`src/rtl/uart_rx_8n1.sv`:
```
// 8N1 UART receiver with start-glitch rejection and line-break hold-off.
// Optional even parity (8E1) when UART_RX_PARITY_EN is defined.
module uart_rx_8n1 #(
    parameter int CLK_HZ = 50_000_000,
    parameter int BAUD   = 115_200
) (
    input  logic       clk,
    input  logic       rst,
    input  logic       rx,
    output logic [7:0] data,
    output logic       valid,
    output logic       frame_err,
    output logic       parity_err,
    output logic       busy
);

    localparam int CPB   = CLK_HZ / BAUD;
    localparam int CNT_W = (CPB > 2) ? $clog2(CPB) : 1;
    localparam logic [CNT_W-1:0] HALF_LAST = CNT_W'(CPB / 2 - 1);
    localparam logic [CNT_W-1:0] BIT_LAST  = CNT_W'(CPB - 1);

    typedef enum logic [2:0] {
        IDLE  = 3'd0,
        START = 3'd1,
        DATA  = 3'd2,
        STOP  = 3'd3,
        BREAK = 3'd4
`ifdef UART_RX_PARITY_EN
        , PARITY = 3'd5
`endif
    } state_t;

    state_t           state, state_nx;
    logic             rx_m, rx_s;
    logic [CNT_W-1:0] clk_cnt, clk_cnt_nx;
    logic [2:0]       bit_cnt, bit_cnt_nx;
    logic [7:0]       shreg, shreg_nx;
    logic [7:0]       data_nx;
    logic             valid_nx, ferr_nx, perr_nx;
`ifdef UART_RX_PARITY_EN
    logic             par_bit, par_bit_nx;
`endif

    always_ff @(posedge clk or posedge rst) begin
        if (rst) begin
            rx_m <= 1'b1;
            rx_s <= 1'b1;
        end else begin
            rx_m <= rx;
            rx_s <= rx_m;
        end
    end

    always_ff @(posedge clk or posedge rst) begin
        if (rst) begin
            state      <= IDLE;
            clk_cnt    <= '0;
            bit_cnt    <= '0;
            shreg      <= '0;
            data       <= '0;
            valid      <= 1'b0;
            frame_err  <= 1'b0;
            parity_err <= 1'b0;
`ifdef UART_RX_PARITY_EN
            par_bit    <= 1'b0;
`endif
        end else begin
            state      <= state_nx;
            clk_cnt    <= clk_cnt_nx;
            bit_cnt    <= bit_cnt_nx;
            shreg      <= shreg_nx;
            data       <= data_nx;
            valid      <= valid_nx;
            frame_err  <= ferr_nx;
            parity_err <= perr_nx;
`ifdef UART_RX_PARITY_EN
            par_bit    <= par_bit_nx;
`endif
        end
    end

    always_comb begin
        state_nx   = state;
        clk_cnt_nx = clk_cnt;
        bit_cnt_nx = bit_cnt;
        shreg_nx   = shreg;
        data_nx    = data;
        valid_nx   = 1'b0;
        ferr_nx    = 1'b0;
        perr_nx    = 1'b0;
`ifdef UART_RX_PARITY_EN
        par_bit_nx = par_bit;
`endif
        case (state)
            IDLE: begin
                if (!rx_s) begin
                    state_nx   = START;
                    clk_cnt_nx = '0;
                end
            end
            START: begin
                if (clk_cnt == HALF_LAST) begin
                    clk_cnt_nx = '0;
                    bit_cnt_nx = '0;
                    state_nx   = rx_s ? IDLE : DATA;
                end else begin
                    clk_cnt_nx = clk_cnt + CNT_W'(1);
                end
            end
            DATA: begin
                if (clk_cnt == BIT_LAST) begin
                    clk_cnt_nx = '0;
                    shreg_nx   = {rx_s, shreg[7:1]};
                    bit_cnt_nx = bit_cnt + 3'd1;
                    if (bit_cnt == 3'd7) begin
`ifdef UART_RX_PARITY_EN
                        state_nx = PARITY;
`else
                        state_nx = STOP;
`endif
                    end
                end else begin
                    clk_cnt_nx = clk_cnt + CNT_W'(1);
                end
            end
`ifdef UART_RX_PARITY_EN
            PARITY: begin
                if (clk_cnt == BIT_LAST) begin
                    clk_cnt_nx = '0;
                    par_bit_nx = rx_s;
                    state_nx   = STOP;
                end else begin
                    clk_cnt_nx = clk_cnt + CNT_W'(1);
                end
            end
`endif
            STOP: begin
                if (clk_cnt == BIT_LAST) begin
                    clk_cnt_nx = '0;
                    if (rx_s) begin
                        state_nx = IDLE;
`ifdef UART_RX_PARITY_EN
                        // Framing is checked first; parity only matters on a good stop bit.
                        if (^{shreg, par_bit}) begin
                            perr_nx = 1'b1;
                        end else begin
                            data_nx  = shreg;
                            valid_nx = 1'b1;
                        end
`else
                        data_nx  = shreg;
                        valid_nx = 1'b1;
`endif
                    end else begin
                        ferr_nx  = 1'b1;
                        state_nx = BREAK;
                    end
                end else begin
                    clk_cnt_nx = clk_cnt + CNT_W'(1);
                end
            end
            BREAK: begin
                if (rx_s) begin
                    state_nx = IDLE;
                end
            end
            default: state_nx = IDLE;
        endcase
    end

    assign busy = (state != IDLE);

endmodule
```
`config.mk`:
```
export PLATFORM = asap7
export DESIGN_NAME = uart_rx_8n1
export DESIGN_NICKNAME = d
export VERILOG_FILES = /design/src/rtl/uart_rx_8n1.sv
export SDC_FILE = /design/constraint.sdc
export NUM_CORES = 1
export LEC_CHECK = 0
export ABC_AREA = 1
export BUFFER_PORTS_ARGS = -buffer_cell BUFx2_ASAP7_75t_R
export CAP_MARGIN = 20
export CORE_ASPECT_RATIO = 0.6
export CORE_MARGIN = 1
export CORE_UTILIZATION = 50
export CORNER = TC
export CTS_BUF_LIST = BUFx4_ASAP7_75t_R BUFx8_ASAP7_75t_R BUFx16f_ASAP7_75t_R
export DETAILED_ROUTE_END_ITERATION = 6
export GPL_TIMING_DRIVEN = 0
export PLACE_DENSITY = 0.75
export SLEW_MARGIN = 20
export SYNTH_ARGS = -nofsm -noshare
export SYNTH_HDL_FRONTEND = slang
export SYNTH_SLANG_ARGS = --single-unit
```
`constraint.sdc`:
```
# times in ps, capacitances in fF
create_clock -name clk -period 280 [get_ports clk]
set_input_delay 28 -clock clk [delete_from_list [all_inputs] [get_ports clk]]
set_output_delay 28 -clock clk [all_outputs]
set_load 2 [all_outputs]
```
==> metrics, run 1 <==
Starting DRT DRC Count 27; PostCTS Resize Cnt 0; Placed Instance Area 35.5 µm²; gpl congestion around 0.5; CTS tree built; worst r2r src state[0]; clock-pin transition on the worst setup and hold timing paths 24 ps; Yosys warnings 1; Critical Path Start state[0]; CTS buffer count 5; Worst path most repeated cell AND2x4; first drt pass iteration count 3; DRC errors left 0; GR Util All Layers 0.0625; FF-to-FF setup slack 13 ps; Max FO, Critical Path 4; first-pass GRT wire length between 800 and 900 µm; # setup viols final 0; skew final about 4.1 ps; share of layout cells above drive strength 1 0.310; fillcell total approximately 340; outcome finished, final reports clean; H-tree levels 2; Async S/R FF share, synth 1.00; leakage power between 30 and 40 nW; worst-margin pin slew ~150 ps; Final ANT Viol Nets 0; largest net degree at the start of global routing 36; WL final between 400 and 500 µm; Gate Count Post-Synth between 200 and 250; Seq/Total Area, Yosys 0.418; nets approximately 300; worst r2r path cells 7; final hold viol count 0; startpoint type of the worst setup path flop; area growth from synthesis to layout 19.9%; CTS root buf BUFx4; critical path's largest stage delay slightly above 80 ps; required time worst endpoint approximately 320 ps; Mean Syn Cell Area ~0.14 µm²; die area roughly 100 µm²; dominant synthesized flop cell DFFASRHQNx1; minimum clock period between 200 and 300 ps; Port Buffers 13; fmax 3750 MHz; HPWL Detailed between 300 and 400 µm; Worst Setup End Kind flop; M4 Wirelength around 41 µm; core box area ~61 µm²; Max-cap violations 0; Sequential Area between 10 and 15 µm²; fin crit share 0.952; Clock Latency Late Sink approximately 56 ps; starting density of the core 0.521; ANT cells 0; dominant cells by area after synthesis DFFASRHQNx1 (42%), NOR2x1 (9.9%), NOR2x2 (6.9%), NAND2x1 (5.2%), AO21x1 (4.7%); design area around 38 µm²; number of global-route vias before repair around 1800; Yosys top cell area share 0.418; mapped cell area 31.7 µm²; grt ovf 0; Slew HR 0.521; count leader, synth NOR2x1; M3 wire len roughly 220 µm; CTS sink cnt 35; Final Slew Violations 0; HP Class input port to asynchronous set/reset pin; CTS max path bufs 2; critical path type flop to flop; worst reg2reg path endpoint clk_cnt[6]; PD cells a little under 5000 nW/µm²; wire per inst 1.40 µm; Vias/cell around 5.6; wl on M2 around 210 µm; Unique masters post-synth 29; RSZ-0062 raised after global routing false; die height approximately 8.2 µm; Die Span X between 10 and 15 µm; crit path DAT 306 ps; Yosys reg bits 35; Ports 15; Slowest cell on crit path DFFASRHQNx1; Yosys top cell by area DFFASRHQNx1; DR vias a little under 2000; top layer in use M5; Multi-input gate area between 15 and 20 µm²; Worst VDD drop approximately 3 mV; Power, Total 0.185 mW; CP cell instances AND2x4 -> AOI21x1 -> INVx2 -> NOR2x1 -> AND2x4 -> NOR2x2 -> NOR3x2; Synth top cells by count NOR2x1 (36), DFFASRHQNx1 (35), INVx1 (34), NAND2x1 (19), AO21x1 (17); floorplan row count 22
## cells in the final DEF, fill, tap and decap left out, types with 4 or more instances in the layout
| cell | instances |
|---|---|
| BUFx3 | 12 |
| BUFx4 | 5 |
| AO21x1 | 17 |
| BUFx6f | 6 |
| BUFx2 | 16 |
| INVx2 | 9 |
| NOR2x1 | 36 |
| DFFASRHQNx1 | 35 |
| OAI21x1 | 10 |
| AOI21x1 | 7 |
| NAND2x2 | 5 |
| AND2x2 | 4 |
| NAND3x1 | 7 |
| INVx1 | 33 |
| NOR2x2 | 15 |
| NAND2x1 | 19 |
| TIEHIx1 | 35 |
## registers in the layout (all words and copies together) (netlist names)
register / flops
clk_cnt: 9
bit_cnt: 3
rx_s: 1
frame_err: 1
rx_m: 1
data: 8
valid: 1
shreg: 8
state: 3
## logic make-up (layout without fill, tap and decap cells)
kind of cell / Yosys count / in the layout / synth area share
AO/OA/AOI/OAI: 37 / 37 / 0.119
XOR/XNOR: 4 / 4 / 0.0202
buffers and inverters: 48 / 87 / 0.0845
flip-flops: 35 / 35 / 0.418
other: 2 / 36 / 0.00276
AND/OR/NAND/NOR: 98 / 98 / 0.356
## how the worst max path moves through the flow
stage | end | slack [ps] | cells after the start
floorplan | clk_cnt[6] | 1 | 7
global route | bit_cnt[0] | 4 | 7
detailed placement | clk_cnt[6] | -23 | 7
global placement | clk_cnt[6] | -21 | 7
CTS | data[7] | 0.3 | 9
finish | clk_cnt[6] | 13 | 7
## where the power goes
group | switching (mW) | internal, mW
clock network | 0.0540 | 0.0366
registers | 0.000440 | 0.0856
logic | 0.00725 | 0.00115
total | 0.0617 | 0.123
## final cells by class
class,instances,area share
buffer,4,0.0149
clock buffer,5,0.0134
clock inverter,3,0.00613
inverter,44,0.0559
multi-input combinational,139,0.413
sequential,35,0.349
tap,44,0.0337
tie,36,0.0414
timing repair buffer,31,0.0732
## stage by stage
| stage | setup slack (ps) | TNS, ps | std cells | util | hold slack, ps |
|---|---|---|---|---|---|
| 4_1_cts | 0.267 | 0 | 330 | 0.606 | 3.47 |
| 3_5_place_dp | -22.6 | -98.2 | 315 | 0.582 | 33.5 |
| 3_3_place_gp | -21.3 | -83.2 | 315 | 0.582 | 33.4 |
| 5_1_grt | 4.46 | 0 | 341 | 0.624 | 1.58 |
| 2_1_floorplan | 1.49 | 0 | 258 | - | 17.6 |
| 6_report | 13.3 | 0 | 341 | 0.624 | 2.23 |
## routing by layer
layer,global-route usage,vias to the layer above
M3,0.106,74
M2,0.163,1058
M6,0,0
M7,0,-
M1,-,781
M5,0.0135,0
M4,0.0252,10
## critical path, delay by kind of cell, from the launching register on
kind | cells | cell delay, ps
compound gates | 1 | 33
buf+inv | 1 | 13
flops | 1 | 83
simple gates | 5 | 117
## timing repair
item	in CTS	in global routing
hold endpoints to repair	1	0
setup endpoints to repair	11	17
setup buffers	5	11
pin swaps	1	3
hold buffers	2	0
Power figures use the tool's default switching activity.
==> run 2, diff against run 1 <==
Settings changed: CORE_ASPECT_RATIO 0.6 to 0.8.
==> run 2 against run 1 <==
- non-clock buffer count up 7
- utilization down 0.25 points
- die area down 0.86%
- global-route usage down 0.40 points
- maximum frequency down 0.89%
- final cell count up 4.4%
- sequential power about the same
- highest routed layer unchanged
- clock skew down 0.65 ps
- routed wire length down 3.6%
- critical endpoint is now data[7]
==> metrics, run 2 (same netlist as run 1, synthesis figures left out) <==
outcome finished, final reports clean (unchanged); GRT M4 Usage 0.0183 (was 0.0252); wire per inst 1.29 µm (was 1.40 µm); part of the power in registers 0.466 (was 0.465); grt peak-use layer M2 (unchanged); number of global-route vias before repair 1773 (was 1750); fin crit share 0.961 (was 0.952); Sw Pwr 0.0608 mW (was 0.0617 mW); share of layout cells above drive strength 1 0.326 (was 0.310); worst r2r path cells 9 (was 7); first-pass GRT wire length 768 µm (was 801 µm); final hold viol count 0 (unchanged); crit path DAT 308 ps (was 306 ps); most frequent cells in the layout NOR2x1 (36), DFFASRHQNx1 (35), TIEHIx1 (35), INVx1 (33), BUFx3 (23) (was NOR2x1 (36), DFFASRHQNx1 (35), TIEHIx1 (35), INVx1 (33), NAND2x1 (19)); HP Class input port to asynchronous set/reset pin (unchanged); Final ANT Viol Nets 0 (unchanged); Biggest register clk_cnt (unchanged); commonest non-fill, non-tap cell in the layout NOR2x1 (unchanged); M2 Resource Use GR 0.143 (was 0.163); die height 9.13 µm (was 8.17 µm); pre-CTS setup slack -18.3 ps (was -22.6 ps); top flop regs clk_cnt (9), data (8), shreg (8) (unchanged); leakage power 34.7 nW (was 34.1 nW); worst-margin pin slew 152 ps (was 153 ps); Clock power frac 0.488 (was 0.490); starting density of the core 0.511 (was 0.521); internal power 0.124 mW (was 0.123 mW); floorplan row count 26 (was 22); Port Buffers 13 (unchanged); largest net degree at the start of global routing 36 (unchanged); CTS sink cnt 35 (unchanged); required time worst endpoint 319 ps (about the same); clock-pin transition on the worst setup and hold timing paths 23 ps (was 24 ps); WL final 460 µm (was 477 µm); Slew HR 0.525 (was 0.521); PostCTS Resize Cnt 0 (unchanged); Starting DRT DRC Count 13 (was 27); Ports 15 (unchanged); Sw Share 0.330 (was 0.333); H-tree levels 2 (unchanged); GR Util All Layers 0.0585 (was 0.0625); DR vias 1908 (was 1923); max reg flops 9 (unchanged); nets 306 (was 299); ANT cells 0 (unchanged); final setup TNS 0 ps (unchanged); final setup margin 10.9 ps (was 13.3 ps); Worst VDD drop 2.63 mV (was 2.97 mV); area growth from synthesis to layout 21.8% (was 19.9%); HPWL Detailed 337 µm (was 352 µm); DRC errors left 0 (unchanged); first drt pass iteration count 4 (was 3); wl on M2 201 µm (was 212 µm); skew final 3.48 ps (was 4.13 ps); Worst Setup End Kind flop (unchanged); minimum clock period 269 ps (was 267 ps); core box area 62.2 µm² (was 60.9 µm²); Clock Latency Late Sink 55 ps (was 56 ps); critical path type flop to flop (unchanged); fmax 3720 MHz (was 3750 MHz); Final Slew Violations 0 (unchanged); gpl congestion 0.534 (was 0.515); CTS tree built (unchanged); Vias/cell 5.36 (was 5.64); die area 99.5 µm² (was 100 µm²); CTS root buf BUFx4 (unchanged); Max-cap violations 0 (unchanged); RSZ-0062 raised after global routing false (unchanged); # setup viols final 0 (unchanged); CTS buffer count 5 (unchanged); hold_ws 3.60 ps (was 2.23 ps); startpoint type of the worst setup path flop (unchanged); PD cells 4770 nW/µm² (was 4870 nW/µm²); M3 Use GR 0.113 (was 0.106); CTS max path bufs 2 (unchanged); Die Span X 10.9 µm (was 12.3 µm); grt ovf 0 (unchanged); M3 wire len 231 µm (was 215 µm); Max FO, Critical Path 10 (was 4); M4 Wirelength 22 µm (was 41 µm); combinational share of power 0.046 (about the same)
run 2: changes by cell type in the layout (fill, tap and decap cells not counted):
cell,change
INVx4,-2
INVx3,+1
BUFx6f,-4
BUFx3,+11
INVx5,+1
run 2: power by group through the flow:
| stage | Sequential [mW] | Combinational, mW | Clock (mW) |
|---|---|---|---|
| final | 0.0861 | 0.00843 | 0.0901 |
| after global routing | 0.0861 | 0.00918 | 0.0956 |
| after CTS | 0.0861 | 0.00827 | 0.0920 |
| after detailed placement | 0.0889 | 0.00781 | 0 |
| after global placement | 0.0889 | 0.00767 | 0 |
| after floorplan | 0.0888 | 0.00669 | 0 |
run 2: per-stage QoR:
stage                     power, mW  cells  utilization  cell area [µm²]
after floorplan              0.0955    258            -             33.2
after global placement       0.0966    323        0.574             35.7
after detailed placement     0.0967    323        0.574             35.7
after CTS                     0.186    339        0.597             37.1
after global routing          0.191    356        0.622             38.7
final                         0.185    356        0.622             38.7
run 2: critical path, cell delays in order (launching register included):
cell and delay (ps):
DFFASRHQNx1 79, INVx3 17, AND2x4 23, INVx3 8
NOR2x2 15, NAND2x2 23, NOR2x2 27, BUFx12f 26
NOR2x1 11, AO21x2 17
run 2: repair_timing:
| action | in CTS | in global routing |
|---|---|---|
| pin swaps | 1 | 3 |
| setup buffers | 6 | 17 |
| hold endpoints to repair | 1 | 0 |
| setup endpoints to repair | 10 | 9 |
| hold buffers | 2 | 0 |
run 2: final timing paths:
path	from	to	slack, ps
max	clk_cnt[0]	data[7]	11
min	rst	data[2]	4
max reg2reg	clk_cnt[0]	data[7]	11
min reg2reg	rx_m	rx_s	46
max in group asynchronous	rst	rx_s	204
min in group clk	rx	rx_m	5
run 2: layer usage:
metal | part of all wire | vias to the layer above
M2 | 0.44 | 1053
M1 | - | 794
M6 | 0 | 0
M5 | 0.011 | 0
M4 | 0.048 | 8
M7 | 0 | -
M3 | 0.50 | 53
run 2: final cells by class:
type                       instances  area [µm²]
clock inverter                     3       0.233
clock buffer                       5       0.510
buffer                             4       0.569
inverter                          44        2.13
tie                               36        1.57
tap                               52        1.52
fill                             352        23.5
sequential                        35        13.3
multi-input combinational        139        15.7
timing repair buffer              38        3.16
==> run 3, diff against run 2 <==
Settings changed: MAX_ROUTING_LAYER set to M5.
==> run 3 against run 2 <==
- sequential cell count stayed put
- register-to-register slack is essentially flat
- critical endpoint unchanged
- die area is the same
- clock power is 0.6% higher
- utilization stayed put
- critical path type unchanged
- largest cell class unchanged
- largest power group unchanged
==> metrics, run 3 (same netlist as run 1, synthesis figures left out) <==
final core utilization 0.622 (unchanged); hold_ws 2.62 ps (was 3.60 ps); Worst VDD drop 2.64 mV (was 2.63 mV); CTS root buf BUFx4 (unchanged); commonest non-fill, non-tap cell in the layout NOR2x1 (unchanged); Placed Instance Area 35.7 µm² (unchanged); DRC errors left 0 (unchanged); Max FO, Critical Path 10 (unchanged); HPWL Detailed 337 µm (unchanged); Ports 15 (unchanged); max reg flops 9 (unchanged); wire per inst 1.29 µm (about the same); pre-CTS setup slack -18.3 ps (about the same); Biggest register clk_cnt (unchanged); WL final 461 µm (was 460 µm); final hold viol count 0 (unchanged); leakage power 34.7 nW (unchanged); design area 38.7 µm² (unchanged); required time worst endpoint 319 ps (about the same); CP cell instances INVx3 -> AND2x4 -> INVx3 -> NOR2x2 -> NAND2x2 -> NOR2x2 -> BUFx12f -> NOR2x1 -> AO21x2 (unchanged); most frequent cells in the layout NOR2x1 (36), DFFASRHQNx1 (35), TIEHIx1 (35), INVx1 (33), BUFx3 (23) (unchanged); core box area 62.2 µm² (unchanged); RSZ-0062 raised after global routing false (unchanged); ANT cells 0 (unchanged); fin crit share 0.960 (was 0.961); CTS max path bufs 2 (unchanged); Final Non-Filler Cells 356 (unchanged); worst-margin pin slew 153 ps (was 152 ps); final setup margin 11.2 ps (was 10.9 ps); CTS tree built (unchanged); minimum clock period 269 ps (about the same); nets 306 (unchanged); post-placement cell count 323 (unchanged); skew final 3.26 ps (was 3.48 ps); gpl congestion 0.583 (was 0.534); PostCTS Resize Cnt 0 (unchanged); first drt pass iteration count 4 (unchanged); critical path type flop to flop (unchanged); clock-pin transition on the worst setup and hold timing paths 24 ps (was 23 ps); CTS sink cnt 35 (unchanged); Crit path max-delay family simple AND/OR/NAND/NOR gates (unchanged); grt ovf 0 (unchanged); Starting DRT DRC Count 19 (was 13); Vias/cell 5.37 (was 5.36); Buf/Inv on CP 3 (unchanged); first-pass GRT wire length 770 µm (was 768 µm); area growth from synthesis to layout 21.8% (unchanged); Slew HR 0.523 (was 0.525); HP Class input port to asynchronous set/reset pin (unchanged); largest net degree at the start of global routing 36 (unchanged); share of layout cells above drive strength 1 0.326 (unchanged); startpoint type of the worst setup path flop (unchanged); Port Buffers 13 (unchanged); Max-cap violations 0 (unchanged); crit path DAT 308 ps (about the same); H-tree levels 2 (unchanged); die height 9.13 µm (unchanged); # setup viols final 0 (unchanged); outcome finished, final reports clean (unchanged); CTS buffer count 5 (unchanged); Final ANT Viol Nets 0 (unchanged); PD cells 4790 nW/µm² (was 4770 nW/µm²); Die Span X 10.9 µm (unchanged); floorplan row count 26 (unchanged); fmax 3720 MHz (about the same); number of global-route vias before repair 1773 (unchanged); die area 99.5 µm² (unchanged); critical path's largest stage delay 79 ps (about the same); Slowest cell on crit path DFFASRHQNx1 (unchanged); Worst Setup End Kind flop (unchanged); Clock Latency Late Sink 55 ps (about the same); top flop regs clk_cnt (9), data (8), shreg (8) (unchanged); DR vias 1913 (was 1908); starting density of the core 0.511 (unchanged); Final Slew Violations 0 (unchanged); GR Util All Layers 0.0761 (was 0.0585)
-- run 3: final cells by class --
type                            instances  area, µm²
Inverter                               44       2.13
Buffer                                  4      0.569
Tie cell                               36       1.57
Sequential cell                        35       13.3
Timing Repair Buffer                   38       3.16
Multi-Input combinational cell        139       15.7
Clock buffer                            5      0.510
Fill cell                             352       23.5
Clock inverter                          3      0.233
Tap cell                               52       1.52
-- run 3: where the power goes --
part           switching (mW)  internal [mW]
sequential           0.000444         0.0856
combinational         0.00726        0.00115
clock                  0.0536         0.0369
-- run 3: path summary, 6_finish.rpt --
kind / start / depth (start not counted) / slack, ps / endpoint
min: rst / 2 / 3 / data[2]
min reg2reg: rx_m / 1 / 46 / rx_s
max: clk_cnt[0] / 9 / 11 / data[7]
max reg2reg: clk_cnt[0] / 9 / 11 / data[7]
min in group clk: rx / 3 / 5 / rx_m
max in group asynchronous: rst / 2 / 207 / rx_s
-- run 3: per-layer routing --
layer	GRT usage	wire length, µm
M7	-	0
M6	-	0
M3	0.113	229
M2	0.144	201
M4	0.0187	24
M5	0.0104	5
-- run 3: through the flow --
step	power [mW]	setup TNS (ps)
finish	0.185	0
global route	0.191	0
CTS	0.186	0
detailed placement	0.0967	-64.3
global placement	0.0966	-59.6
floorplan	0.0955	0
-- run 3: what timing repair did --
item                                   4_1_cts  5_1_grt
endpoints found under the hold margin        1        0
hold buffers                                 2        0
setup buffers                                6       17
cloned                                       0        0
setup endpoints to repair                   10        9
pin swaps                                    1        3
-- run 3: worst reg2reg max path, stage by stage (launching register included) --
cell and delay (ps):
DFFASRHQNx1 79, INVx3 17, AND2x4 23, INVx3 8, NOR2x2 15, NAND2x2 24
NOR2x2 27, BUFx12f 28, NOR2x1 13, AO21x2 17
